Note: the PDK is modified. The flow below ran on IHP SG13G2 with a modified .lib file, in which the cells' delays, pin capacitances and power were randomly rescaled. The results are therefore not those of the original IHP SG13G2. The other PDK files (.lef, .gds, wire RC) are unchanged.

===== src/rtl/da_spi_pkg.sv =====
// Shared types, lengths and the fixed AD9788 init table for the DAC SPI scheduler.
package da_spi_pkg;

   localparam int DATA_W   = 40;
   localparam int LEN_W    = 6;
   localparam int INIT_LEN = 9;

   typedef enum logic [2:0] {
      S_WAIT_LOCK,
      S_INIT_ISSUE,
      S_INIT_WAIT,
      S_GAP,
      S_READY,
      S_HOST_ISSUE,
      S_HOST_WAIT
   } state_t;

   localparam logic [LEN_W-1:0] LEN_16 = 6'd16;
   localparam logic [LEN_W-1:0] LEN_24 = 6'd24;
   localparam logic [LEN_W-1:0] LEN_32 = 6'd32;
   localparam logic [LEN_W-1:0] LEN_40 = 6'd40;

   // Entry 0 is the soft reset; 0x89/0x8A are readback instructions.
   localparam logic [DATA_W-1:0] INIT_DATA [INIT_LEN] = '{
      40'h00_0000_0012, 40'h00_0000_0006, 40'h00_0001_0180,
      40'h00_0002_000C, 40'h03_8000_0400, 40'h00_046F_B3FF,
      40'h0A_8000_0000, 40'h00_0089_0000, 40'h8A_0000_0000
   };

   localparam logic [LEN_W-1:0] INIT_BITS [INIT_LEN] = '{
      LEN_16, LEN_16, LEN_24, LEN_24, LEN_40, LEN_32, LEN_40, LEN_24, LEN_40
   };

   function automatic logic len_legal(input logic [LEN_W-1:0] len);
      return (len == LEN_16) || (len == LEN_24) || (len == LEN_32) || (len == LEN_40);
   endfunction

endpackage


===== src/rtl/da_spi_sched_if.sv =====
// Host request and SPI shifter command handshakes; master is the scheduler side.
interface da_spi_sched_if;
   import da_spi_pkg::*;

   logic              host_req_valid;
   logic              host_req_ready;
   logic [DATA_W-1:0] host_req_data;
   logic [LEN_W-1:0]  host_req_len;

   logic              spi_cmd_valid;
   logic              spi_cmd_ready;
   logic [DATA_W-1:0] spi_cmd_data;
   logic [LEN_W-1:0]  spi_cmd_len;
   logic              spi_cmd_done;

   modport master (
      input  host_req_valid, host_req_data, host_req_len, spi_cmd_ready, spi_cmd_done,
      output host_req_ready, spi_cmd_valid, spi_cmd_data, spi_cmd_len
   );

   modport slave (
      output host_req_valid, host_req_data, host_req_len, spi_cmd_ready, spi_cmd_done,
      input  host_req_ready, spi_cmd_valid, spi_cmd_data, spi_cmd_len
   );

endinterface


===== src/rtl/da_spi_init_rom.sv =====
// Combinational init-table lookup; indices past the table return 0 / 16 bits.
module da_spi_init_rom
   import da_spi_pkg::*;
(
   input  logic [3:0]        idx,
   output logic [DATA_W-1:0] data,
   output logic [LEN_W-1:0]  len
);

   always_comb begin
      data = '0;
      len  = LEN_16;
      if (idx < 4'(INIT_LEN)) begin
         data = INIT_DATA[idx];
         len  = INIT_BITS[idx];
      end
   end

endmodule


===== src/rtl/da_spi_sched.sv =====
// Replays the AD9788 init table after clock lock, then arbitrates host writes onto the SPI shifter.
// Host port compiled in only when DA_SPI_HOST_EN is defined.
module da_spi_sched
   import da_spi_pkg::*;
#(
   parameter int GAP_CYCLES = 4,
   parameter int RST_WAIT   = 64,
   parameter int TIMEOUT    = 255
) (
   input  logic           GCLK,
   input  logic           reset_n,
   input  logic           CLM_LOCK,
   input  logic           soft_start,
   da_spi_sched_if.master bus,
   output logic           DA_READY,
   output logic [3:0]     init_idx,
   output logic           busy,
   output logic           err_len,
   output logic           err_timeout
);

   localparam int MAX_A   = (TIMEOUT > RST_WAIT) ? TIMEOUT : RST_WAIT;
   localparam int CNT_MAX = (MAX_A > GAP_CYCLES) ? MAX_A : GAP_CYCLES;
   localparam int CW      = $clog2(CNT_MAX + 1);

   state_t            state;
   logic [CW-1:0]     cnt;
   logic [CW-1:0]     gap_last;
   logic [3:0]        rom_idx;
   logic [DATA_W-1:0] rom_data;
   logic [LEN_W-1:0]  rom_len;

   // The next table entry is looked up ahead so ISSUE starts with data already registered.
   assign rom_idx  = (state == S_GAP) ? init_idx + 4'd1 : 4'd0;
   assign gap_last = (!DA_READY && init_idx == 4'd0) ? CW'(RST_WAIT - 1) : CW'(GAP_CYCLES - 1);

   da_spi_init_rom u_rom (
      .idx  (rom_idx),
      .data (rom_data),
      .len  (rom_len)
   );

`ifdef DA_SPI_HOST_EN
   logic host_take;
   assign host_take          = (state == S_READY) && bus.host_req_valid && CLM_LOCK && !soft_start;
   assign bus.host_req_ready = host_take;
   assign err_len            = host_take && !len_legal(bus.host_req_len);
`else
   assign bus.host_req_ready = 1'b0;
   assign err_len            = 1'b0;
`endif

   always_ff @(posedge GCLK or negedge reset_n) begin
      if (!reset_n) begin
         state             <= S_WAIT_LOCK;
         cnt               <= '0;
         init_idx          <= '0;
         DA_READY          <= 1'b0;
         busy              <= 1'b0;
         err_timeout       <= 1'b0;
         bus.spi_cmd_valid <= 1'b0;
         bus.spi_cmd_data  <= '0;
         bus.spi_cmd_len   <= '0;
      end else if (!CLM_LOCK || soft_start) begin
         // Abort from any state; a done arriving afterwards lands in WAIT_LOCK and is ignored.
         state             <= S_WAIT_LOCK;
         cnt               <= '0;
         init_idx          <= '0;
         DA_READY          <= 1'b0;
         busy              <= 1'b0;
         bus.spi_cmd_valid <= 1'b0;
         if (soft_start) begin
            err_timeout <= 1'b0;
         end
      end else begin
         case (state)
            S_WAIT_LOCK: begin
               state             <= S_INIT_ISSUE;
               init_idx          <= '0;
               busy              <= 1'b1;
               bus.spi_cmd_valid <= 1'b1;
               bus.spi_cmd_data  <= rom_data;
               bus.spi_cmd_len   <= rom_len;
            end
            S_INIT_ISSUE, S_HOST_ISSUE: begin
               if (bus.spi_cmd_ready) begin
                  bus.spi_cmd_valid <= 1'b0;
                  cnt               <= '0;
                  state             <= (state == S_INIT_ISSUE) ? S_INIT_WAIT : S_HOST_WAIT;
               end
            end
            S_INIT_WAIT, S_HOST_WAIT: begin
               if (bus.spi_cmd_done) begin
                  state <= S_GAP;
                  cnt   <= '0;
               end else if (cnt == CW'(TIMEOUT - 1)) begin
                  err_timeout <= 1'b1;
                  state       <= S_WAIT_LOCK;
                  init_idx    <= '0;
                  DA_READY    <= 1'b0;
                  busy        <= 1'b0;
               end else begin
                  cnt <= cnt + CW'(1);
               end
            end
            S_GAP: begin
               if (cnt == gap_last) begin
                  cnt <= '0;
                  if (DA_READY) begin
                     state <= S_READY;
                     busy  <= 1'b0;
                  end else if (init_idx == 4'(INIT_LEN - 1)) begin
                     init_idx <= init_idx + 4'd1;
                     DA_READY <= 1'b1;
                     state    <= S_READY;
                     busy     <= 1'b0;
                  end else begin
                     init_idx          <= init_idx + 4'd1;
                     state             <= S_INIT_ISSUE;
                     bus.spi_cmd_valid <= 1'b1;
                     bus.spi_cmd_data  <= rom_data;
                     bus.spi_cmd_len   <= rom_len;
                  end
               end else begin
                  cnt <= cnt + CW'(1);
               end
            end
            S_READY: begin
`ifdef DA_SPI_HOST_EN
               if (host_take && len_legal(bus.host_req_len)) begin
                  state             <= S_HOST_ISSUE;
                  busy              <= 1'b1;
                  bus.spi_cmd_valid <= 1'b1;
                  bus.spi_cmd_data  <= bus.host_req_data;
                  bus.spi_cmd_len   <= bus.host_req_len;
               end
`endif
            end
            default: state <= S_WAIT_LOCK;
         endcase
      end
   end

endmodule


===== src/flat_wrapper.sv =====
// flat-port wrapper written by rule: the top's interface ports become plain ports
module da_spi_sched_flat import da_spi_pkg::*;
#(
   parameter int GAP_CYCLES = 4,
   parameter int RST_WAIT   = 64,
   parameter int TIMEOUT    = 255
)
  (GCLK, reset_n, CLM_LOCK, soft_start, DA_READY, init_idx, busy, err_len, err_timeout, bus_host_req_valid, bus_host_req_data, bus_host_req_len, bus_spi_cmd_ready, bus_spi_cmd_done, bus_host_req_ready, bus_spi_cmd_valid, bus_spi_cmd_data, bus_spi_cmd_len);
  da_spi_sched_if bus_i ();
  input  logic GCLK;
  input  logic reset_n;
  input  logic CLM_LOCK;
  input  logic soft_start;
  output logic DA_READY;
  output logic [3:0] init_idx;
  output logic busy;
  output logic err_len;
  output logic err_timeout;
  input wire logic [$bits(bus_i.host_req_valid)-1:0] bus_host_req_valid;
  input wire logic [$bits(bus_i.host_req_data)-1:0] bus_host_req_data;
  input wire logic [$bits(bus_i.host_req_len)-1:0] bus_host_req_len;
  input wire logic [$bits(bus_i.spi_cmd_ready)-1:0] bus_spi_cmd_ready;
  input wire logic [$bits(bus_i.spi_cmd_done)-1:0] bus_spi_cmd_done;
  output wire logic [$bits(bus_i.host_req_ready)-1:0] bus_host_req_ready;
  output wire logic [$bits(bus_i.spi_cmd_valid)-1:0] bus_spi_cmd_valid;
  output wire logic [$bits(bus_i.spi_cmd_data)-1:0] bus_spi_cmd_data;
  output wire logic [$bits(bus_i.spi_cmd_len)-1:0] bus_spi_cmd_len;
  assign bus_i.host_req_valid = bus_host_req_valid;
  assign bus_i.host_req_data = bus_host_req_data;
  assign bus_i.host_req_len = bus_host_req_len;
  assign bus_i.spi_cmd_ready = bus_spi_cmd_ready;
  assign bus_i.spi_cmd_done = bus_spi_cmd_done;
  assign bus_host_req_ready = bus_i.host_req_ready;
  assign bus_spi_cmd_valid = bus_i.spi_cmd_valid;
  assign bus_spi_cmd_data = bus_i.spi_cmd_data;
  assign bus_spi_cmd_len = bus_i.spi_cmd_len;
  da_spi_sched #(.GAP_CYCLES(GAP_CYCLES), .RST_WAIT(RST_WAIT), .TIMEOUT(TIMEOUT)) u_core (.GCLK(GCLK), .reset_n(reset_n), .CLM_LOCK(CLM_LOCK), .soft_start(soft_start), .bus(bus_i), .DA_READY(DA_READY), .init_idx(init_idx), .busy(busy), .err_len(err_len), .err_timeout(err_timeout));
endmodule

===== config.mk =====
export PLATFORM = ihp-sg13g2
export DESIGN_NAME = da_spi_sched_flat
export DESIGN_NICKNAME = d
export VERILOG_FILES = /design/src/rtl/da_spi_pkg.sv /design/src/rtl/da_spi_sched_if.sv /design/src/rtl/da_spi_init_rom.sv /design/src/rtl/da_spi_sched.sv /design/src/flat_wrapper.sv
export SDC_FILE = /design/constraint.sdc
export NUM_CORES = 1
export LEC_CHECK = 0
export BUFFER_PORTS_ARGS = -buffer_cell sg13g2_buf_4
export CORE_MARGIN = 20
export CORE_UTILIZATION = 59
export DETAILED_ROUTE_END_ITERATION = 12
export LIB_FILES = /design/modified/sg13g2_stdcell_typ_1p20V_25C.lib
export PLACE_DENSITY = 0.88
export REMOVE_ABC_BUFFERS = 1
export SLEW_MARGIN = 20
export SYNTH_ARGS = -nofsm -noshare
export SYNTH_HDL_FRONTEND = slang
export SYNTH_HIERARCHICAL = 1
export SYNTH_SLANG_ARGS = --single-unit

===== constraint.sdc =====
create_clock -name GCLK -period 3 [get_ports GCLK]
set_clock_uncertainty 0.2 [all_clocks]
set_input_delay 0 -clock GCLK [delete_from_list [all_inputs] [get_ports GCLK]]
set_output_delay 0 -clock GCLK [all_outputs]
set_load 0.05 [all_outputs]

===== ihp-sg13g2_excerpts/config.mk =====
# Some lines of ihp-sg13g2/config.mk
# The design's config.mk overrides what is set with ?=.
export DONT_USE_CELLS += \
sg13g2_lgcp_1 \
sg13g2_sighold \
sg13g2_slgcp_1 \
sg13g2_dfrbp_2
export CORE_MARGIN ?= 17.5
export PLACE_DENSITY ?= 0.65
export MIN_ROUTING_LAYER    ?= Metal2
export MAX_ROUTING_LAYER    ?= Metal5

===== ihp-sg13g2_excerpts/tech.lef =====
# Some lines of ihp-sg13g2/lef/sg13g2_tech.lef
LAYER Metal2
  TYPE ROUTING ;
  DIRECTION VERTICAL ;
  PITCH 0.48 ;
  WIDTH 0.20 ;
END Metal2
LAYER Metal3
  TYPE ROUTING ;
  DIRECTION HORIZONTAL ;
  PITCH 0.42 ;
  WIDTH 0.20 ;
END Metal3
LAYER Metal4
  TYPE ROUTING ;
  DIRECTION VERTICAL ;
  PITCH 0.48 ;
  WIDTH 0.20 ;
END Metal4
LAYER Metal5
  TYPE ROUTING ;
  DIRECTION HORIZONTAL ;
  PITCH 0.42 ;
  WIDTH 0.20 ;
END Metal5
# Some lines of ihp-sg13g2/lef/sg13g2_stdcell.lef
SITE CoreSite
  CLASS CORE ;
  SIZE 0.48 BY 3.78 ;
END CoreSite

===== ihp-sg13g2_excerpts/setRC.tcl =====
# Some lines of ihp-sg13g2/setRC.tcl
# Resistance in kohm and capacitance in pF, per um of wire. Final timing uses extracted values instead.
set_layer_rc -layer Metal2 -resistance 2.53519E-03 -capacitance 1.69121E-04
set_layer_rc -layer Metal3 -resistance 1.54329E-03 -capacitance 1.82832E-04
set_layer_rc -layer Metal4 -resistance 6.31424E-04 -capacitance 1.66454E-04
set_layer_rc -layer Metal5 -resistance 6.84051E-04 -capacitance 8.57431E-05
set_wire_rc -signal -resistance 2.07259E-03 -capacitance 1.73072E-04
set_wire_rc -clock -resistance 2.48603E-03 -capacitance 1.44812E-04

===== ihp-sg13g2_excerpts/modified/cells.lib =====
/* modified .lib (not the original values) */
/* An excerpt, not the whole library; the values are the modified ones that the flow read. Cells:
   for some kinds of gate, the type with the most instances after synthesis of the first run. Some
   cells of the worst setup path after layout of the first run are included. Some of that path's
   arcs have their delay table, with only the index points near the path's slews and loads. Where
   several tables fit an arc's edges, the slowest sets its delay; tables that set no delay on this
   path are left out. The other tables are samples, cut to their first index points. Everything else
   is left out. */
/* /design/modified/sg13g2_stdcell_typ_1p20V_25C.lib (modified) */
library (sg13g2_stdcell_typ_1p20V_25C) {
  delay_model : table_lookup;
  capacitive_load_unit (1,pf);
  leakage_power_unit : "1pW";
  time_unit : "1ns";
  voltage_unit : "1V";
  nom_voltage : 1.2;
  power_lut_template (POWER_7x7ds1) {
    variable_1 : input_transition_time;
    variable_2 : total_output_net_capacitance;
  }
  lu_table_template (TIMING_DELAY_7x7ds1) {
    variable_1 : input_net_transition;
    variable_2 : total_output_net_capacitance;
  }
  power_lut_template (passive_POWER_7x1ds1) {
    variable_1 : input_transition_time;
  }
  cell (sg13g2_a21oi_1) {
    area : 9.072;
    cell_leakage_power : 222.085;
    pin (Y) {
      direction : "output";
      function : "!((A1*A2)+B1)";
      max_capacitance : 0.3;
    }
    pin (A1) {
      direction : "input";
      capacitance : 0.00250155;
    }
    pin (A2) {
      direction : "input";
      capacitance : 0.00253108;
    }
    pin (B1) {
      direction : "input";
      capacitance : 0.00238898;
    }
  }
  cell (sg13g2_a221oi_1) {
    area : 14.5152;
    pin (Y) {
      direction : "output";
      function : "!((A1*A2)+(B1*B2)+C1)";
      max_capacitance : 0.3;
      timing () {
        related_pin : "A1";
        timing_sense : negative_unate;
        timing_type : combinational;
        when : "(A2 * B1 * !B2 * !C1)";
        cell_rise (TIMING_DELAY_7x7ds1) {
          index_1 ("0.174, 0.3294");
          index_2 ("0.001, 0.0234, 0.039");
          values ( \
            "0.182677, 0.425689, 0.588772", \
            "0.21601, 0.474303, 0.639543" \
          );
        }
      }
    }
    pin (A1) {
      direction : "input";
      capacitance : 0.00246224;
    }
    pin (A2) {
      direction : "input";
      capacitance : 0.00249205;
    }
    pin (B1) {
      direction : "input";
      capacitance : 0.00242736;
    }
    pin (B2) {
      direction : "input";
      capacitance : 0.00250709;
    }
    pin (C1) {
      direction : "input";
      capacitance : 0.0023704;
    }
  }
  cell (sg13g2_and2_1) {
    area : 9.072;
    cell_leakage_power : 277.972;
    pin (X) {
      direction : "output";
      function : "(A*B)";
      max_capacitance : 0.3;
    }
    pin (A) {
      direction : "input";
      capacitance : 0.0021866;
    }
    pin (B) {
      direction : "input";
      capacitance : 0.00218106;
    }
  }
  cell (sg13g2_and4_1) {
    area : 14.5152;
    pin (X) {
      direction : "output";
      function : "(A*B*C*D)";
      max_capacitance : 0.3;
      timing () {
        related_pin : "C";
        timing_sense : positive_unate;
        timing_type : combinational;
        cell_rise (TIMING_DELAY_7x7ds1) {
          index_1 ("0.0186, 0.0966");
          index_2 ("0.001, 0.0234, 0.039");
          values ( \
            "0.145174, 0.234214, 0.282493", \
            "0.175464, 0.264813, 0.313433" \
          );
        }
      }
    }
    pin (A) {
      direction : "input";
      capacitance : 0.002038;
    }
    pin (B) {
      direction : "input";
      capacitance : 0.00214638;
    }
    pin (C) {
      direction : "input";
      capacitance : 0.00214242;
    }
    pin (D) {
      direction : "input";
      capacitance : 0.00214927;
    }
  }
  cell (sg13g2_buf_1) {
    area : 7.2576;
    cell_leakage_power : 225.047;
    pin (X) {
      direction : "output";
      function : "A";
      max_capacitance : 0.3;
      timing () {
        related_pin : "A";
        timing_sense : positive_unate;
        timing_type : combinational;
        cell_rise (TIMING_DELAY_7x7ds1) {
          index_1 ("0.174, 0.3294");
          index_2 ("0.0234, 0.039, 0.0648");
          values ( \
            "0.210058, 0.263642, 0.352123", \
            "0.249326, 0.302809, 0.39089" \
          );
        }
      }
      internal_power () {
        related_pin : "A";
        rise_power (POWER_7x7ds1) {
          index_1 ("0.0186, 0.0966");
          index_2 ("0.001, 0.0234, 0.039");
          values ( \
            "0.00325722, 0.00349092, 0.00348492", \
            "0.00310254, 0.00329409, 0.00333787" \
          );
        }
      }
    }
    pin (A) {
      direction : "input";
      capacitance : 0.00219549;
    }
  }
  cell (sg13g2_dfrbpq_1) {
    area : 48.9888;
    cell_leakage_power : 1072.08;
    pin (Q) {
      direction : "output";
      function : "IQ";
      max_capacitance : 0.3;
      timing () {
        related_pin : "CLK";
        timing_sense : non_unate;
        timing_type : rising_edge;
        cell_rise (TIMING_DELAY_7x7ds1) {
          index_1 ("0.0186, 0.0966");
          index_2 ("0.0234, 0.039");
          values ( \
            "0.190538, 0.22779", \
            "0.223344, 0.260695" \
          );
        }
      }
    }
    pin (CLK) {
      direction : "input";
      capacitance : 0.00254811;
      internal_power () {
        rise_power (passive_POWER_7x1ds1) {
          index_1 ("0.0186, 0.0966, 0.174");
          values ( \
            "0.00651761, 0.00628969, 0.00630527" \
          );
        }
      }
    }
    pin (D) {
      direction : "input";
      capacitance : 0.00130605;
    }
    pin (RESET_B) {
      direction : "input";
      capacitance : 0.00467973;
    }
    ff (IQ,IQN) {
      clear : "RESET_B'";
      clocked_on : "CLK";
      next_state : "D";
    }
  }
  cell (sg13g2_inv_1) {
    area : 5.4432;
    cell_leakage_power : 95.1348;
    pin (Y) {
      direction : "output";
      function : "!(A)";
      max_capacitance : 0.3;
      timing () {
        related_pin : "A";
        timing_sense : negative_unate;
        timing_type : combinational;
        cell_rise (TIMING_DELAY_7x7ds1) {
          index_1 ("0.0186, 0.0966");
          index_2 ("0.001, 0.0234");
          values ( \
            "0.0238551, 0.0984804", \
            "0.0462067, 0.14776" \
          );
        }
      }
    }
    pin (A) {
      direction : "input";
      capacitance : 0.00312552;
    }
  }
  cell (sg13g2_mux2_1) {
    area : 18.144;
    cell_leakage_power : 386.752;
    pin (X) {
      direction : "output";
      function : "(!S*A0)+(S*A1)";
      max_capacitance : 0.3;
      timing () {
        related_pin : "S";
        timing_sense : negative_unate;
        timing_type : combinational;
        when : "(A0 * !A1)";
        cell_fall (TIMING_DELAY_7x7ds1) {
          index_1 ("0.0966, 0.174, 0.3294");
          index_2 ("0.001, 0.0234");
          values ( \
            "0.227029, 0.314156", \
            "0.255111, 0.342082", \
            "0.295392, 0.382487" \
          );
        }
      }
      internal_power () {
        related_pin : "S";
        rise_power (POWER_7x7ds1) {
          index_1 ("0.0186, 0.0966");
          index_2 ("0.001, 0.0234, 0.039");
          values ( \
            "0.00635374, 0.00662016, 0.00663941", \
            "0.0062898, 0.00654271, 0.00658359" \
          );
        }
      }
    }
    pin (A0) {
      direction : "input";
      capacitance : 0.00275274;
    }
    pin (A1) {
      direction : "input";
      capacitance : 0.00285576;
    }
    pin (S) {
      direction : "input";
      capacitance : 0.00499981;
    }
  }
  cell (sg13g2_nand2_1) {
    area : 7.2576;
    cell_leakage_power : 162.491;
    pin (Y) {
      direction : "output";
      function : "!(A*B)";
      max_capacitance : 0.3;
      timing () {
        related_pin : "A";
        timing_sense : negative_unate;
        timing_type : combinational;
        cell_rise (TIMING_DELAY_7x7ds1) {
          index_1 ("0.0186, 0.0966, 0.174");
          index_2 ("0.001, 0.0234");
          values ( \
            "0.0247626, 0.0946777", \
            "0.0476391, 0.141169", \
            "0.0590554, 0.178006" \
          );
        }
      }
    }
    pin (A) {
      direction : "input";
      capacitance : 0.00277049;
    }
    pin (B) {
      direction : "input";
      capacitance : 0.002859;
    }
  }
  cell (sg13g2_nor2_1) {
    area : 7.2576;
    cell_leakage_power : 158.384;
    pin (Y) {
      direction : "output";
      function : "!(A+B)";
      max_capacitance : 0.3;
      timing () {
        related_pin : "A";
        timing_sense : negative_unate;
        timing_type : combinational;
        cell_rise (TIMING_DELAY_7x7ds1) {
          index_1 ("0.0186, 0.0966");
          index_2 ("0.001, 0.0234, 0.039");
          values ( \
            "0.0461427, 0.190209, 0.288966", \
            "0.0721717, 0.224444, 0.323533" \
          );
        }
      }
    }
    pin (A) {
      direction : "input";
      capacitance : 0.00240214;
    }
    pin (B) {
      direction : "input";
      capacitance : 0.00230606;
    }
  }
  cell (sg13g2_o21ai_1) {
    area : 9.072;
    cell_leakage_power : 303.936;
    pin (Y) {
      direction : "output";
      function : "!((A1+A2)*B1)";
      max_capacitance : 0.3;
      timing () {
        related_pin : "A1";
        timing_sense : negative_unate;
        timing_type : combinational;
        cell_fall (TIMING_DELAY_7x7ds1) {
          index_1 ("0.0186, 0.0966, 0.174");
          index_2 ("0.0234, 0.039");
          values ( \
            "0.114521, 0.166938", \
            "0.14301, 0.195805", \
            "0.167101, 0.221983" \
          );
        }
      }
    }
    pin (A1) {
      direction : "input";
      capacitance : 0.00316926;
    }
    pin (A2) {
      direction : "input";
      capacitance : 0.00314016;
    }
    pin (B1) {
      direction : "input";
      capacitance : 0.00301705;
    }
  }
  cell (sg13g2_or2_1) {
    area : 9.072;
    cell_leakage_power : 148.215;
    pin (X) {
      direction : "output";
      function : "(A+B)";
      max_capacitance : 0.3;
      timing () {
        related_pin : "A";
        timing_sense : positive_unate;
        timing_type : combinational;
        cell_rise (TIMING_DELAY_7x7ds1) {
          index_1 ("0.0186, 0.0966, 0.174");
          index_2 ("0.001, 0.0234, 0.039");
          values ( \
            "0.0569304, 0.123564, 0.167432", \
            "0.0944657, 0.161628, 0.205549", \
            "0.118672, 0.186713, 0.230592" \
          );
        }
      }
    }
    pin (A) {
      direction : "input";
      capacitance : 0.00207375;
    }
    pin (B) {
      direction : "input";
      capacitance : 0.00192958;
    }
  }
  cell (sg13g2_tielo) {
    area : 7.2576;
    cell_leakage_power : 78.6733;
    pin (L_LO) {
      direction : "output";
      function : "0";
    }
  }
  cell (sg13g2_xor2_1) {
    area : 14.5152;
    cell_leakage_power : 456.498;
    pin (X) {
      direction : "output";
      function : "(A^B)";
      max_capacitance : 0.3;
      timing () {
        related_pin : "A";
        timing_sense : non_unate;
        timing_type : combinational;
        cell_rise (TIMING_DELAY_7x7ds1) {
          index_1 ("0.0186, 0.0966");
          index_2 ("0.001, 0.0234, 0.039");
          values ( \
            "0.0828039, 0.26884, 0.396257", \
            "0.123149, 0.315511, 0.443342" \
          );
        }
      }
    }
    pin (A) {
      direction : "input";
      capacitance : 0.00482603;
    }
    pin (B) {
      direction : "input";
      capacitance : 0.00431391;
    }
  }
}

Results with the modified .lib:
* Yosys cells after proc, flatten, opt, wreduce, memory -nomap -nowiden
Memory sizes are Yosys's and may differ from the RTL's. Cells that the tools add are included.
Storage, ports and cells: output and inout bits 56, memory bits (read-only) 736, register bits after elaboration 65, word-level logic and storage cells 124, memories kept 2, input bits 53
Memories:
- (name not given) | depth 16, width 40, rd ports 1, clocked after Yosys merged registers in 0, write ports 0, RTL line da_spi_init_rom.sv:14 | data = INIT_DATA[idx];
- (name not given) | depth 16, width 6, rd ports 1, clocked after Yosys merged registers in 0, write ports 0, RTL line da_spi_init_rom.sv:15 | len = INIT_BITS[idx];
Cells by class: muxes and demuxes 60, bitwise gates (word level) 2, magnitude comparators 2, equality and inequality tests 24, reduce and logical (&&, ||, !) cells 23, $add $sub $neg 2
Operators with widths (count):
- $mux W40 | 6
- $pmux W40 S2 | 1
- $mux W6 | 7
- $mux W8 | 5
- $mux W3 | 8
- $mux W4 | 6
- $pmux W8 S3 | 1
- $mux W1 | 20
- $reduce_and A5 Y1 | 4
- $pmux W3 S5 | 1
- $pmux W4 S3 | 1
- $pmux W6 S2 | 1
- $reduce_and A4 Y1 | 3
- $reduce_bool A4 Y1 | 3
- $eq A3 B3 Y1 const B | 3
- $ne A3 B3 Y1 const B | 3
- $add A8 B1 Y8 const B | 1
- $eq A8 B8 Y1 | 1
- $eq A8 B8 Y1 const B | 1
- $ne A2 B2 Y1 const B | 4
- $ne A4 B3 Y1 const B | 2
- $eq A3 B2 Y1 const B | 2
- $ne A3 B2 Y1 const B | 2
- $pmux W1 S3 | 2
- 20 further kinds | 25

* Logic depth before layout (Yosys ltp)
Gate-level depths: netlist of the first run.
word-level depth 11, mapped depth 9, mapped depth without buffers 7

* By module
The synthesis of the first run kept the hierarchy.
Modules (own cells, without submodules):
- da_spi_sched | area an instance 5503.0 um^2, seq. area each 3184.3 um^2, times used 1, cells an instance 258
- da_spi_init_rom | area an instance 567.9 um^2, seq. area each 0.0 um^2, times used 1, cells an instance 66

* Least setup slack after synthesis of the first run
OpenSTA, ideal clock, no wires.
kind reg2reg, from register u_core.init_idx[0], to register u_core/bus.spi_cmd_data[10] (netlist name), arrival time 1.501 ns, data required time 2.691 ns, clock period less this slack 1.810 ns, buffers on the path 2, path slack 1.190 ns, setup time 0.109 ns, cell stages (with the launch flop) 8, cells stage by stage dfrbpq_1 nor3_2 and3_1 o21ai_1 a221oi_1 buf_4 buf_8 mux2_1
Between the ends: longest elaborated chain between the ends 11, elaborated cells on any way between the ends 20, classes of those cells 1 x add/sub; 1 x order compare; 4 x eq/ne; 9 x mux; 1 x bitwise; 3 x reduce/logical; 1 x memory
RTL lines:
- from (decl) | RTL line da_spi_sched.sv:16 | output logic [3:0] init_idx,
- from (signal assigned) | RTL line da_spi_sched.sv:113 | init_idx <= init_idx + 4'd1;
- from (signal assigned) | RTL line da_spi_sched.sv:118 | init_idx <= init_idx + 4'd1;
- $add A4 B1 Y4 | RTL line da_spi_sched.sv:34 | assign rom_idx = (state == S_GAP) ? init_idx + 4'd1 : 4'd0;
- $mux W4 | RTL line da_spi_sched.sv:34
- $not A4 Y5 (not written as such) | RTL line da_spi_init_rom.sv:14
- $mem_v2 Z16 W40
- $mux W40 (not written as such) (2 in series) | RTL line da_spi_init_rom.sv:14
- $mux W40 | RTL line da_spi_init_rom.sv:13 | if (idx < 4'(INIT_LEN)) begin
- $mux W40 | RTL line da_spi_sched.sv:112 | end else if (init_idx == 4'(INIT_LEN - 1)) begin
- $mux W40 | RTL line da_spi_sched.sv:109 | if (DA_READY) begin
- $mux W40 | RTL line da_spi_sched.sv:107 | if (cnt == gap_last) begin
- $pmux W40 S2 | RTL line da_spi_sched.sv:76 | case (state)
Parallel ways exist; a longest one is shown, timed or not. The select of a mux whose other input is x is not followed. A chain may end at the register's enable or synchronous reset.

* Final worst setup path of the first run
from register u_core.cnt[4], to register u_core/bus.spi_cmd_data[36] (netlist name)
Between the ends: longest elaborated chain between the ends 3
RTL lines:
- from (decl) | RTL line da_spi_sched.sv:27 | logic [CW-1:0] cnt;
- from (signal assigned) | RTL line da_spi_sched.sv:103 | cnt <= cnt + CW'(1);
- from (signal assigned) | RTL line da_spi_sched.sv:125 | cnt <= cnt + CW'(1);
- $eq A8 B8 Y1 | RTL line da_spi_sched.sv:107
- $ne A2 B2 Y1 (no line)
- $reduce_and A5 Y1 (no line)
Every way passes these cells.

* Cells and area after synthesis of the first run, for the excerpt's cell types
Instances and area:
- dfrbpq_1 | count 65, area 3184.3 um^2
- mux2_1 | count 49, area 889.1 um^2
- buf_1 | count 37, area 268.5 um^2
- nor2_1 | count 22, area 159.7 um^2
- o21ai_1 | count 17, area 154.2 um^2
- nand2_1 | count 14, area 101.6 um^2
- a21oi_1 | count 13, area 117.9 um^2
- and2_1 | count 9, area 81.6 um^2
- inv_1 | count 9, area 49.0 um^2
- xor2_1 | count 8, area 116.1 um^2
- a221oi_1 | count 5, area 72.6 um^2
- or2_1 | count 3, area 27.2 um^2
- tielo | count 2, area 14.5 um^2
- and4_1 | count 1, area 14.5 um^2
- other types (18) | count 70, area 820.0 um^2
- all cells | count 324, area 6070.9 um^2

* Cell delays on the worst setup path of the routed design of the first run
With extracted wires. A load is pins plus wire; the timer also models wire resistance, so a delay can differ from the table's value at that load.
Launch: kind reg2reg, launch clock arrival 0.4079 ns
Arc by arc:
- dfrbpq_1 | arc CLK->Q, transitions rise->rise, input wire delay 0.0000 ns, input transition 0.0417 ns, fanout 5, output load 0.0249 pF, cell delay 0.2035 ns
- and4_1 | arc C->X, transitions rise->rise, input wire delay 0.0003 ns, input transition 0.0919 ns, fanout 4, output load 0.0182 pF, cell delay 0.2421 ns
- and3_1 | arc C->X, transitions rise->rise, input wire delay 0.0003 ns, input transition 0.1037 ns, fanout 1, output load 0.0044 pF, cell delay 0.1556 ns
- o21ai_1 | arc A1->Y, transitions rise->fall, input wire delay 0.0000 ns, input transition 0.0427 ns, fanout 8, output load 0.0384 pF, cell delay 0.1733 ns
- a221oi_1 | arc A1->Y, transitions fall->rise, input wire delay 0.0006 ns, input transition 0.1888 ns, fanout 2, output load 0.0106 pF, cell delay 0.2909 ns
- buf_1 | arc A->X, transitions rise->rise, input wire delay 0.0002 ns, input transition 0.2303 ns, fanout 8, output load 0.0542 pF, cell delay 0.3291 ns
- buf_1 | arc A->X, transitions rise->rise, input wire delay 0.0010 ns, input transition 0.2774 ns, fanout 8, output load 0.0512 pF, cell delay 0.3308 ns
- mux2_1 | arc S->X, transitions rise->fall, input wire delay 0.0004 ns, input transition 0.2624 ns, fanout 1, output load 0.0037 pF, cell delay 0.2884 ns
At the end point: arrival time 2.4245 ns, data required time 3.1072 ns, path slack 0.6827 ns

Results with the modified .lib:
==> results.md, run 1 <==
* DR DRC count at 0
* Metal4 WL at 248 um
* Mapped Area at 0.006071 mm2
* Pwr per Cell Area at 196.8 mW/mm2
* Starting Density at 60.99%
* Slack of the critical path at 0.6827 ns
* Critical-path cell list: and4_1, and3_1, o21ai_1, a221oi_1, buf_1, buf_1, mux2_1
* TritonCTS buffer count at 17
* Metal2 Resource Use GR at 20.89%
* Cells after synthesis at 324
* Filler cell count at 420
* Clock power share at 35.9%
* Worst-path maximum fanout at 8
* Core area at 0.009954 mm2
* DP Wirelength at 8184 um
* Buffers on Ports at 59
* Number of H-tree levels at 4
* Gpl congestion at 0.4938
* Antenna violations before repair at 0
* Metal3 WL at 4555 um
* Fin crit period at 2.317 ns
* Nets at 465
* Fmax at 431.5 MHz
* Core Rows at 26
* Clk sinks at 65
* Setup CP Type: reg -> reg
* First-pass GRT wire length at 16960 um
* Critical Path AT at 2.42 ns
* Internal power at 1.072 mW
* Pre-CTS WS at 0.6456 ns
* RSZ-0062 raised after global routing: false
* Die Y at 141.4 um
* IO Pins at 109
* CTS Root Buffer Type: buf_4
* Tot Pwr at 1.479 mW
* Cell variety after synth at 32
* Wl on Metal2 at 6083 um
* Flop pwr share at 50.3%
* Max-fanout violation count at 1
* Setup_tns at 0 ns
* GRT Residual Overflow at 0
* Leakage at 355.6 nW
* Gr busiest metal: Metal2
* Routed via count at 2509
* Type of the most critical hold path: in -> async
* Tapcells at 0
* Synth-to-Final Area Change at 23.76%
* Layout cell share with drive strength beyond 1 at 23.06%
* Worst-Margin Slew at 0.3440 ns
* Switching Share at 27.50%
* Status: finished, violations left
* Relative slew margins at 86.28%
* CTS resizes at 0
* Setup violators final at 0
* Post-CTS setup buffers at 0
* Crit-path slowest cell: buf_1
* DRT iter0 DRCs at 232
* Seq cells post-synth at 65
* Post-CTS Hold Fix Bufs at 8
* Worst-Skew Late Latency at 0.41 ns
* Most used cell, CP: buf_1
* Critical Path RT at 3.11 ns
* Worst path max stage delay at 0.33 ns
* Total die area at 0.02001 mm2
* Drt wl/cell at 25.66 um
* Final hold vios at 0
* GRT Overall Usage at 7.666%
* WL final at 10910 um
* P_sw at 0.4067 mW
* Via density at 5.904
* ANT nets after route at 0
* Max-Cap Viols at 0
* Setup crit start kind: flop
* Comb pwr share at 13.7%
* Period Utilization, post-route at 77.24%
* Post-synthesis sequential area ratio at 52.45%
* Synth Warn # at 5
* TritonCTS clock tree: built
* Critical path endpoint category: flop
* Vias in the first global route at 2494
* Largest net degree at the start of global routing at 17
* Fin. max-slew vios at 0
* Syn Area/Cell at 18.74 um2
* Clock Path Buffers at 2
* Horiz. Die Dim at 141.4 um
* CTS clk-pin slew, worst paths at 0.04 ns
* GR Util Metal3 at 11.02%
* Metal4 usage in global routing at 0%
* Antenna fix cells at 0
* Failing checks: max-fanout violations
* Peak supply drop at 1.709 mV
* Drt first pass iters at 4
per-stage QoR:
| stage | instance area (um2) | hold slack [ns] | instances | util, % |
|---|---|---|---|---|
| floorplan | 5777 | -0.1166 | 296 | - |
| global placement | 6855 | -0.01287 | 385 | 68.87 |
| detailed placement | 6855 | -0.01045 | 385 | 68.87 |
| CTS | 7513 | 0.01759 | 425 | 75.48 |
| global route | 7513 | 0.01133 | 425 | 75.48 |
| finish | 7513 | 0.03185 | 425 | 75.48 |
routing by layer:
layer	vias to the layer above	share of wire, %
Metal1	1317	-
Metal2	1135	56
Metal3	55	42
Metal4	2	2.3
Metal5	-	0.17
path summary, 6_finish.rpt:
| path | start | end | slack, ns | cells after the start |
|---|---|---|---|---|
| max | u_core/cnt[4] | u_core/bus.spi_cmd_data[36] | 0.68 | 7 |
| max reg2reg | u_core/cnt[4] | u_core/bus.spi_cmd_data[36] | 0.68 | 7 |
| min in group GCLK | u_core/busy | u_core/busy | 0.07 | 2 |
| min reg2reg | u_core/busy | u_core/busy | 0.07 | 2 |
| max in group asynchronous | reset_n | u_core/bus.spi_cmd_data[21] | 1.70 | 5 |
| min | reset_n | u_core/cnt[1] | 0.03 | 2 |
power by group through the flow:
stage	logic (mW)	registers, mW	clock network (mW)
after floorplan	0.0710	0.824	0
after global placement	0.196	0.751	0
final	0.203	0.744	0.531
after global routing	0.218	0.748	0.579
after CTS	0.207	0.745	0.541
after detailed placement	0.202	0.754	0
registers in the layout, summed over array words and instances (netlist names):
| signal | cells |
|---|---|
| u_core/init_idx | 4 |
| u_core/bus.spi_cmd_len | 6 |
| u_core/state | 3 |
| u_core/err_timeout | 1 |
| u_core/bus.spi_cmd_valid | 1 |
| u_core/bus.spi_cmd_data | 40 |
| u_core/busy | 1 |
| u_core/DA_READY | 1 |
| u_core/cnt | 8 |
synth_stat cells, drive strengths merged:
master / instances / share of area [%]
a21o: 5 / 1.0
nand3b: 4 / 0.84
nand4: 9 / 1.6
nor2: 23 / 2.8
tielo: 2 / 0.24
xor2: 8 / 1.9
or2: 4 / 0.63
nor3: 8 / 1.4
nand2b: 8 / 1.2
nand2: 14 / 1.7
a22oi: 3 / 0.54
o21ai: 17 / 2.5
and4: 1 / 0.24
nor2b: 8 / 1.3
a221oi: 5 / 1.2
and2: 9 / 1.3
and3: 4 / 0.84
a21oi: 13 / 1.9
nand3: 9 / 1.3
mux2: 49 / 15
dfrbpq: 65 / 52
buf: 44 / 6.8
inv: 9 / 0.81
xnor2: 2 / 0.48
or4: 1 / 0.24
cell families after synthesis:
group	count (synthesis)	share of synthesized area [%]
DFF	65	52.45
muxes	49	14.64
buffers and inverters	53	7.561
other	2	0.2391
and+or+nand+nor	102	15.45
xor gates and xnor gates	10	2.391
AOI/OAI and AO/OA	43	7.261
critical path, delay by kind of cell, from the launching register on:
family / cells / cell delay (ns)
flip-flops: 1 / 0.20
buffers and inverters: 2 / 0.66
multiplexers: 1 / 0.29
AND/OR/NAND/NOR: 2 / 0.40
AO/OA/AOI/OAI: 2 / 0.46
cell usage in the layout, fill, tap and decap left out, types with 13 or more instances in the layout:
master    synthesis  layout
nand2_1          14      14
o21ai_1          17      17
buf_2             1      17
nor2_1           22      22
buf_4             1      60
mux2_1           49      49
a21oi_1          13      13
dfrbpq_1         65      65
buf_8             5      16
buf_1            37      28
tielo             2      18
layout make-up:
| class | count | area [um2] | area share (%) |
|---|---|---|---|
| sequential | 65 | 3184 | 42.38 |
| multi-input combinational | 204 | 2413 | 32.12 |
| timing repair buffer | 97 | 1208 | 16.08 |
| clock buffer | 32 | 528.0 | 7.027 |
| tie | 18 | 130.6 | 1.739 |
| inverter | 9 | 48.99 | 0.6520 |
Note: power is estimated with default switching activity, not from simulation.
==> inputs of run 2 (changes only) <==
Settings changed: CORE_UTILIZATION 59 to 55, PLACE_DENSITY 0.88 to 0.83.
Clock period 3 ns to 2.2 ns, I/O delays scaled along.
Results with the modified .lib:
==> run 2 against run 1 <==
The run still ends with max-fanout violations unresolved. Via count up 0.60%. Utilization down 4.2 points. Worst hold slack gained 0.018 ns. Combinational power up 39%. Final cell count rose by 1.4%. Die area up 5.2%. Maximum frequency up 13%. Largest cell class unchanged. Highest routed layer unchanged.
==> results.md, run 2 (synthesis results as in run 1) <==
* Status: finished, violations left
* Failing checks: max-fanout violations
* Final hold vios at 0 (unchanged)
* Worst hold margin at 0.04949 ns (+0.01764 ns)
* Critical-path cell list: and4_1, and3_1, o21ai_1, a221oi_1, buf_4, buf_8, buf_2, buf_16, mux2_1
* Tot Pwr at 2.009 mW (+36%)
* DP Wirelength at 8360 um (+2.1%)
* Internal power at 1.466 mW (+37%)
* DR DRC count at 0 (unchanged)
* CTS Root Buffer Type: buf_4
* Die Y at 145.1 um (+2.6%)
* Fin crit period at 2.051 ns (-0.2666 ns)
* Worst-path maximum fanout at 8 (unchanged)
* Synth-to-Final Area Change at 25.40%
* Metal3 WL at 4510 um (-0.99%)
* Antenna violations before repair at 0 (unchanged)
* Reg with most FFs: u_core/bus.spi_cmd_data
* ANT nets after route at 0 (unchanged)
* Switching Share at 26.99% (-0.51 points)
* Crit-path slowest cell: and4_1
* Metal4 WL at 238 um (-4.0%)
* Clock power share at 35.3% (-0.6 points)
* Worst-Skew Late Latency at 0.41 ns (about the same)
* Leakage at 409.8 nW (+15%)
* Setup violators final at 0 (unchanged)
* Core area at 0.01068 mm2 (+7.3%)
* Largest net degree at the start of global routing at 17 (unchanged)
* Fin util at 71.29% (-4.2 points)
* Number of H-tree levels at 4 (unchanged)
* Flop pwr share at 50.6% (+0.3 points)
* WL final at 10770 um (-1.2%)
* Pre-CTS WS at -0.05547 ns (-0.7011 ns)
* Drt wl/cell at 24.99 um (-2.6%)
* Multi-input logic area at 0.002413 mm2 (unchanged)
* RSZ-0062 raised after global routing: false
* Comb pwr share at 14.1% (+0.4 points)
* Slack of the critical path at 0.1493 ns (-0.5334 ns)
* Post-Place Cell Area at 0.006947 mm2 (+1.4%)
* TritonCTS buffer count at 17 (unchanged)
* Routed via count at 2524 (+0.60%)
* FF-to-FF Start: u_core/cnt[4]
* Max reg flops at 40 (unchanged)
* Via density at 5.856 (-0.80%)
* Max-fanout violation count at 1 (unchanged)
* Nets at 471 (+1.3%)
* Gpl congestion at 0.5650 (+14%)
* Worst path max stage delay at 0.25 ns (-0.08 ns)
* Uppermost layer routed: Metal5
* Starting Density at 56.85% (-4.1 points)
* Total die area at 0.02104 mm2 (+5.2%)
* Max-Cap Viols at 0 (unchanged)
* Setup CP Type: reg -> reg
* Storage cell area at 0.003184 mm2 (unchanged)
* Horiz. Die Dim at 145.1 um (+2.6%)
* P_sw at 0.5421 mW (+33%)
* Antenna fix cells at 0 (unchanged)
* Wl on Metal2 at 6014 um (-1.1%)
* GRT Residual Overflow at 0 (unchanged)
* Period Utilization, post-route at 93.21% (+16 points)
* CP startpoint: u_core/cnt[4]
* Worst-Margin Slew at 0.2984 ns (-0.04563 ns)
* Cell count after placement at 390 (+1.3%)
* Tapcells at 0 (unchanged)
* Vias in the first global route at 2557 (+2.5%)
* Type of the most critical hold path: in -> async
* DRT iter0 DRCs at 119 (-49%)
* Setup crit start kind: flop
* Core Rows at 27 (+3.8%)
* Pwr per Cell Area at 263.8 mW/mm2 (+34%)
* Fmax at 487.6 MHz (+13%)
* Relative slew margins at 88.10% (+1.8 points)
* Setup_tns at 0 ns (unchanged)
* Critical Path AT at 2.16 ns (-0.26 ns)
* Non-Filler Instances at 431 (+1.4%)
* Clk sinks at 65 (unchanged)
* Buffers on Ports at 59 (unchanged)
* First-pass GRT wire length at 17080 um (+0.72%)
* Most frequent cells in the layout: dfrbpq_1, buf_4, mux2_1
* Filler cell count at 470 (+12%)
* Critical path endpoint category: flop
* Top Registers: u_core/bus.spi_cmd_data: 40 flops, u_core/cnt: 8 flops, u_core/bus.spi_cmd_len: 6 flops
* Post-route cell area at 0.007613 mm2 (+1.3%)
* IO Pins at 109 (unchanged)
* Peak supply drop at 2.238 mV (+31%)
* Commonest non-fill, non-tap cell in the layout: dfrbpq_1
* Layout cell share with drive strength beyond 1 at 23.90% (+0.84 points)
* Clock Path Buffers at 2 (unchanged)
* GRT Overall Usage at 7.198% (-0.47 points)
* Drt first pass iters at 4 (unchanged)
* Fin. max-slew vios at 0 (unchanged)
* Critical Path RT at 2.31 ns (-0.80 ns)
* TritonCTS clock tree: built
* CTS clk-pin slew, worst paths at 0.04 ns (about the same)
-- run 2: worst paths after layout --
check,endpoint,slack [ns],cells past startpoint
min reg2reg,u_core/busy,0.07,2
max,u_core/bus.spi_cmd_data[13],0.15,9
min in group GCLK,u_core/busy,0.07,2
min,u_core/cnt[2],0.05,2
max reg2reg,u_core/bus.spi_cmd_data[13],0.15,9
max in group asynchronous,u_core/bus.spi_cmd_data[7],1.10,4
-- run 2: repair_timing --
action	CTS	global route
hold endpoints to repair	55	0
pin swaps	0	0
setup buffers	0	2
hold buffers	7	0
endpoints found under the setup margin	6	6
resized for setup	1	1
-- run 2: power groups by stage --
stage          sequential, mW  clock (mW)  combinational [mW]
2_1_floorplan            1.12           0              0.0967
3_3_place_gp             1.03           0               0.272
3_5_place_dp             1.03           0               0.279
4_1_cts                  1.02       0.726               0.285
5_1_grt                  1.02       0.775               0.302
6_report                 1.02       0.708               0.283
-- run 2: layout make-up --
cell class                 count  share of cell area [%]
timing repair buffer         103                   17.18
sequential                    65                   41.83
inverter                       9                  0.6435
clock buffer                  32                   6.935
tie                           18                   1.716
multi-input combinational    204                   31.70
-- run 2: per-layer routing --
metal | global-route usage [%] | vias up
Metal3 | 10.73 | 58
Metal5 | 0 | -
Metal4 | 0 | 2
Metal2 | 19.09 | 1127
Metal1 | - | 1337
-- run 2: critical path: cells and delay by family (launching register included) --
| kind | cells | cell delay (ns) |
|---|---|---|
| AOI/OAI and AO/OA | 2 | 0.30 |
| buffers and inverters | 4 | 0.64 |
| and+or+nand+nor | 2 | 0.41 |
| DFF | 1 | 0.20 |
| muxes | 1 | 0.21 |
==> inputs of run 3 (changes only) <==
Settings changed: CELL_PAD_IN_SITES_DETAIL_PLACEMENT set to 0, CELL_PAD_IN_SITES_GLOBAL_PLACEMENT set to 1, CORE_UTILIZATION 55 to 44, PLACE_DENSITY 0.83 to not set, PLACE_DENSITY_LB_ADDON set to 0.1.
Results with the modified .lib:
==> run 3 against run 2 <==
The flow still finishes with violations (max-fanout violations). Wire length shrank 1.1%. Combinational power fell by 2%. Worst setup slack worse by 0.023 ns. Global-route usage shrank 1.2 points.
==> results.md, run 3 (synthesis results as in run 1) <==
* Worst-Skew Late Latency at 0.41 ns (about the same)
* Gpl congestion at 0.4971 (-12%)
* Worst-path maximum fanout at 8 (unchanged)
* Via density at 5.675 (-3.1%)
* First-pass GRT wire length at 16630 um (-2.6%)
* Status: finished, violations left
* Fin util at 57.10% (-14 points)
* WL final at 10650 um (-1.1%)
* Setup violators final at 0 (unchanged)
* TritonCTS buffer count at 17 (unchanged)
* Buffers on Ports at 59 (unchanged)
* Max-Cap Viols at 0 (unchanged)
* Layout cell share with drive strength beyond 1 at 23.27% (-0.63 points)
* Drt wl/cell at 24.54 um (-1.8%)
* Routed via count at 2463 (-2.4%)
* Setup CP Type: reg -> reg
* DRT iter0 DRCs at 104 (-13%)
* Core area at 0.01328 mm2 (+24%)
* Leakage at 618.6 nW (+51%)
* Setup crit start kind: flop
* CTS clk-pin slew, worst paths at 0.04 ns (about the same)
* Number of H-tree levels at 4 (unchanged)
* Tapcells at 0 (unchanged)
* Starting Density at 45.71% (-11 points)
* Fin. max-slew vios at 0 (unchanged)
* Largest net degree at the start of global routing at 17 (unchanged)
* Fin crit period at 2.074 ns (+0.02303 ns)
* Clk sinks at 65 (unchanged)
* Relative slew margins at 86.19% (-1.9 points)
* Max reg flops at 40 (unchanged)
* DP Wirelength at 8159 um (-2.4%)
* Worst-Margin Slew at 0.3462 ns (+0.04778 ns)
* Peak supply drop at 6.662 mV (+200%)
* ANT nets after route at 0 (unchanged)
* Pwr per Cell Area at 266.3 mW/mm2 (+0.95%)
* R2R setup slack at 0.13 ns (-0.02 ns)
* Tot Pwr at 2.020 mW (+0.57%)
* Final hold vios at 0 (unchanged)
* Antenna fix cells at 0 (unchanged)
* Post-Place Cell Area at 0.006907 mm2 (-0.57%)
* Most frequent cells in the layout: dfrbpq_1, buf_4, mux2_1
* Max-fanout violation count at 1 (unchanged)
* Fmax at 482.2 MHz (-1.1%)
* Top Registers: u_core/bus.spi_cmd_data: 40 flops, u_core/cnt: 8 flops, u_core/bus.spi_cmd_len: 6 flops
* Clock Path Buffers at 2 (unchanged)
* Drt first pass iters at 4 (unchanged)
* Commonest non-fill, non-tap cell in the layout: dfrbpq_1
* Period Utilization, post-route at 94.26% (+1.0 points)
* Critical Path AT at 2.19 ns (+0.03 ns)
* Antenna violations before repair at 0 (unchanged)
* Total die area at 0.02480 mm2 (+18%)
* GRT Overall Usage at 6.029% (-1.2 points)
* Core Rows at 30 (+11%)
* Setup_tns at 0 ns (unchanged)
* Type of the most critical hold path: in -> async
* Die Y at 157.5 um (+8.6%)
* Vias in the first global route at 2590 (+1.3%)
* Failing checks: max-fanout violations
* TritonCTS clock tree: built
* Critical Path RT at 2.31 ns (about the same)
* CTS Root Buffer Type: buf_4
* Post-route cell area at 0.007584 mm2 (-0.38%)
* Synth-to-Final Area Change at 24.93%
* DR DRC count at 0 (unchanged)
* Critical path endpoint category: flop
* Nets at 474 (+0.64%)
* RSZ-0062 raised after global routing: false
* Reg with most FFs: u_core/bus.spi_cmd_data
* GRT Residual Overflow at 0 (unchanged)
* Horiz. Die Dim at 157.5 um (+8.6%)
* IO Pins at 109 (unchanged)
==> run 3: area by class of cell <==
class,instances,area [um2]
clock buffers,32,528.0
inverters,9,48.99
fillers,727,5697
repair buffers,106,1279
multi-input cells,204,2413
tie cells,18,130.6
flip-flops and latches,65,3184
==> run 3: path summary, 6_finish.rpt <==
check,startpoint,endpoint,cells past startpoint
min in group GCLK,u_core/busy,u_core/busy,2
worst min-delay path,reset_n,u_core/bus.spi_cmd_data[30],2
worst max register to register,u_core/cnt[4],u_core/bus.spi_cmd_len[4],7
worst min register to register,u_core/busy,u_core/busy,2
worst max-delay path,u_core/cnt[4],u_core/bus.spi_cmd_len[4],7
max in group asynchronous,reset_n,u_core/init_idx[2],4
==> run 3: per-stage QoR <==
| stage | hold WS, ns | setup slack [ns] | std cells |
|---|---|---|---|
| 2_1_floorplan | -0.1166 | -2.048 | 296 |
| 4_1_cts | 0.03621 | 0.04267 | 432 |
| 3_3_place_gp | -0.007916 | 0.06599 | 391 |
| 5_1_grt | 0.03896 | 0.01852 | 434 |
| 6_report | 0.04566 | 0.1263 | 434 |
| 3_5_place_dp | -0.0003395 | -0.02662 | 392 |
==> run 3: timing repair <==
action	4_1_cts	5_1_grt
resized for setup	1	1
hold endpoints to repair	36	0
endpoints found under the setup margin	8	13
setup buffers	0	2
hold buffers	8	0
==> run 3: routing by layer <==
metal / wire, um / track usage [%] / vias up
Metal3: 4785 / 9.675 / 20
Metal5: 0 / 0 / -
Metal4: 79 / 0 / 0
Metal2: 5785 / 15.05 / 1100
Metal1: - / - / 1343
==> run 3: critical path, stage by stage, from the launching register on <==
cell      delay [ns]
dfrbpq_1        0.20
and4_1          0.26
and3_1          0.16
o21ai_1         0.08
a221oi_1        0.26
buf_1           0.30
buf_2           0.26
mux2_1          0.25
==> run 3: power by group <==
part	switching, mW	internal (mW)
logic	0.188	0.0894
registers	0.0307	0.986
clock network	0.338	0.388
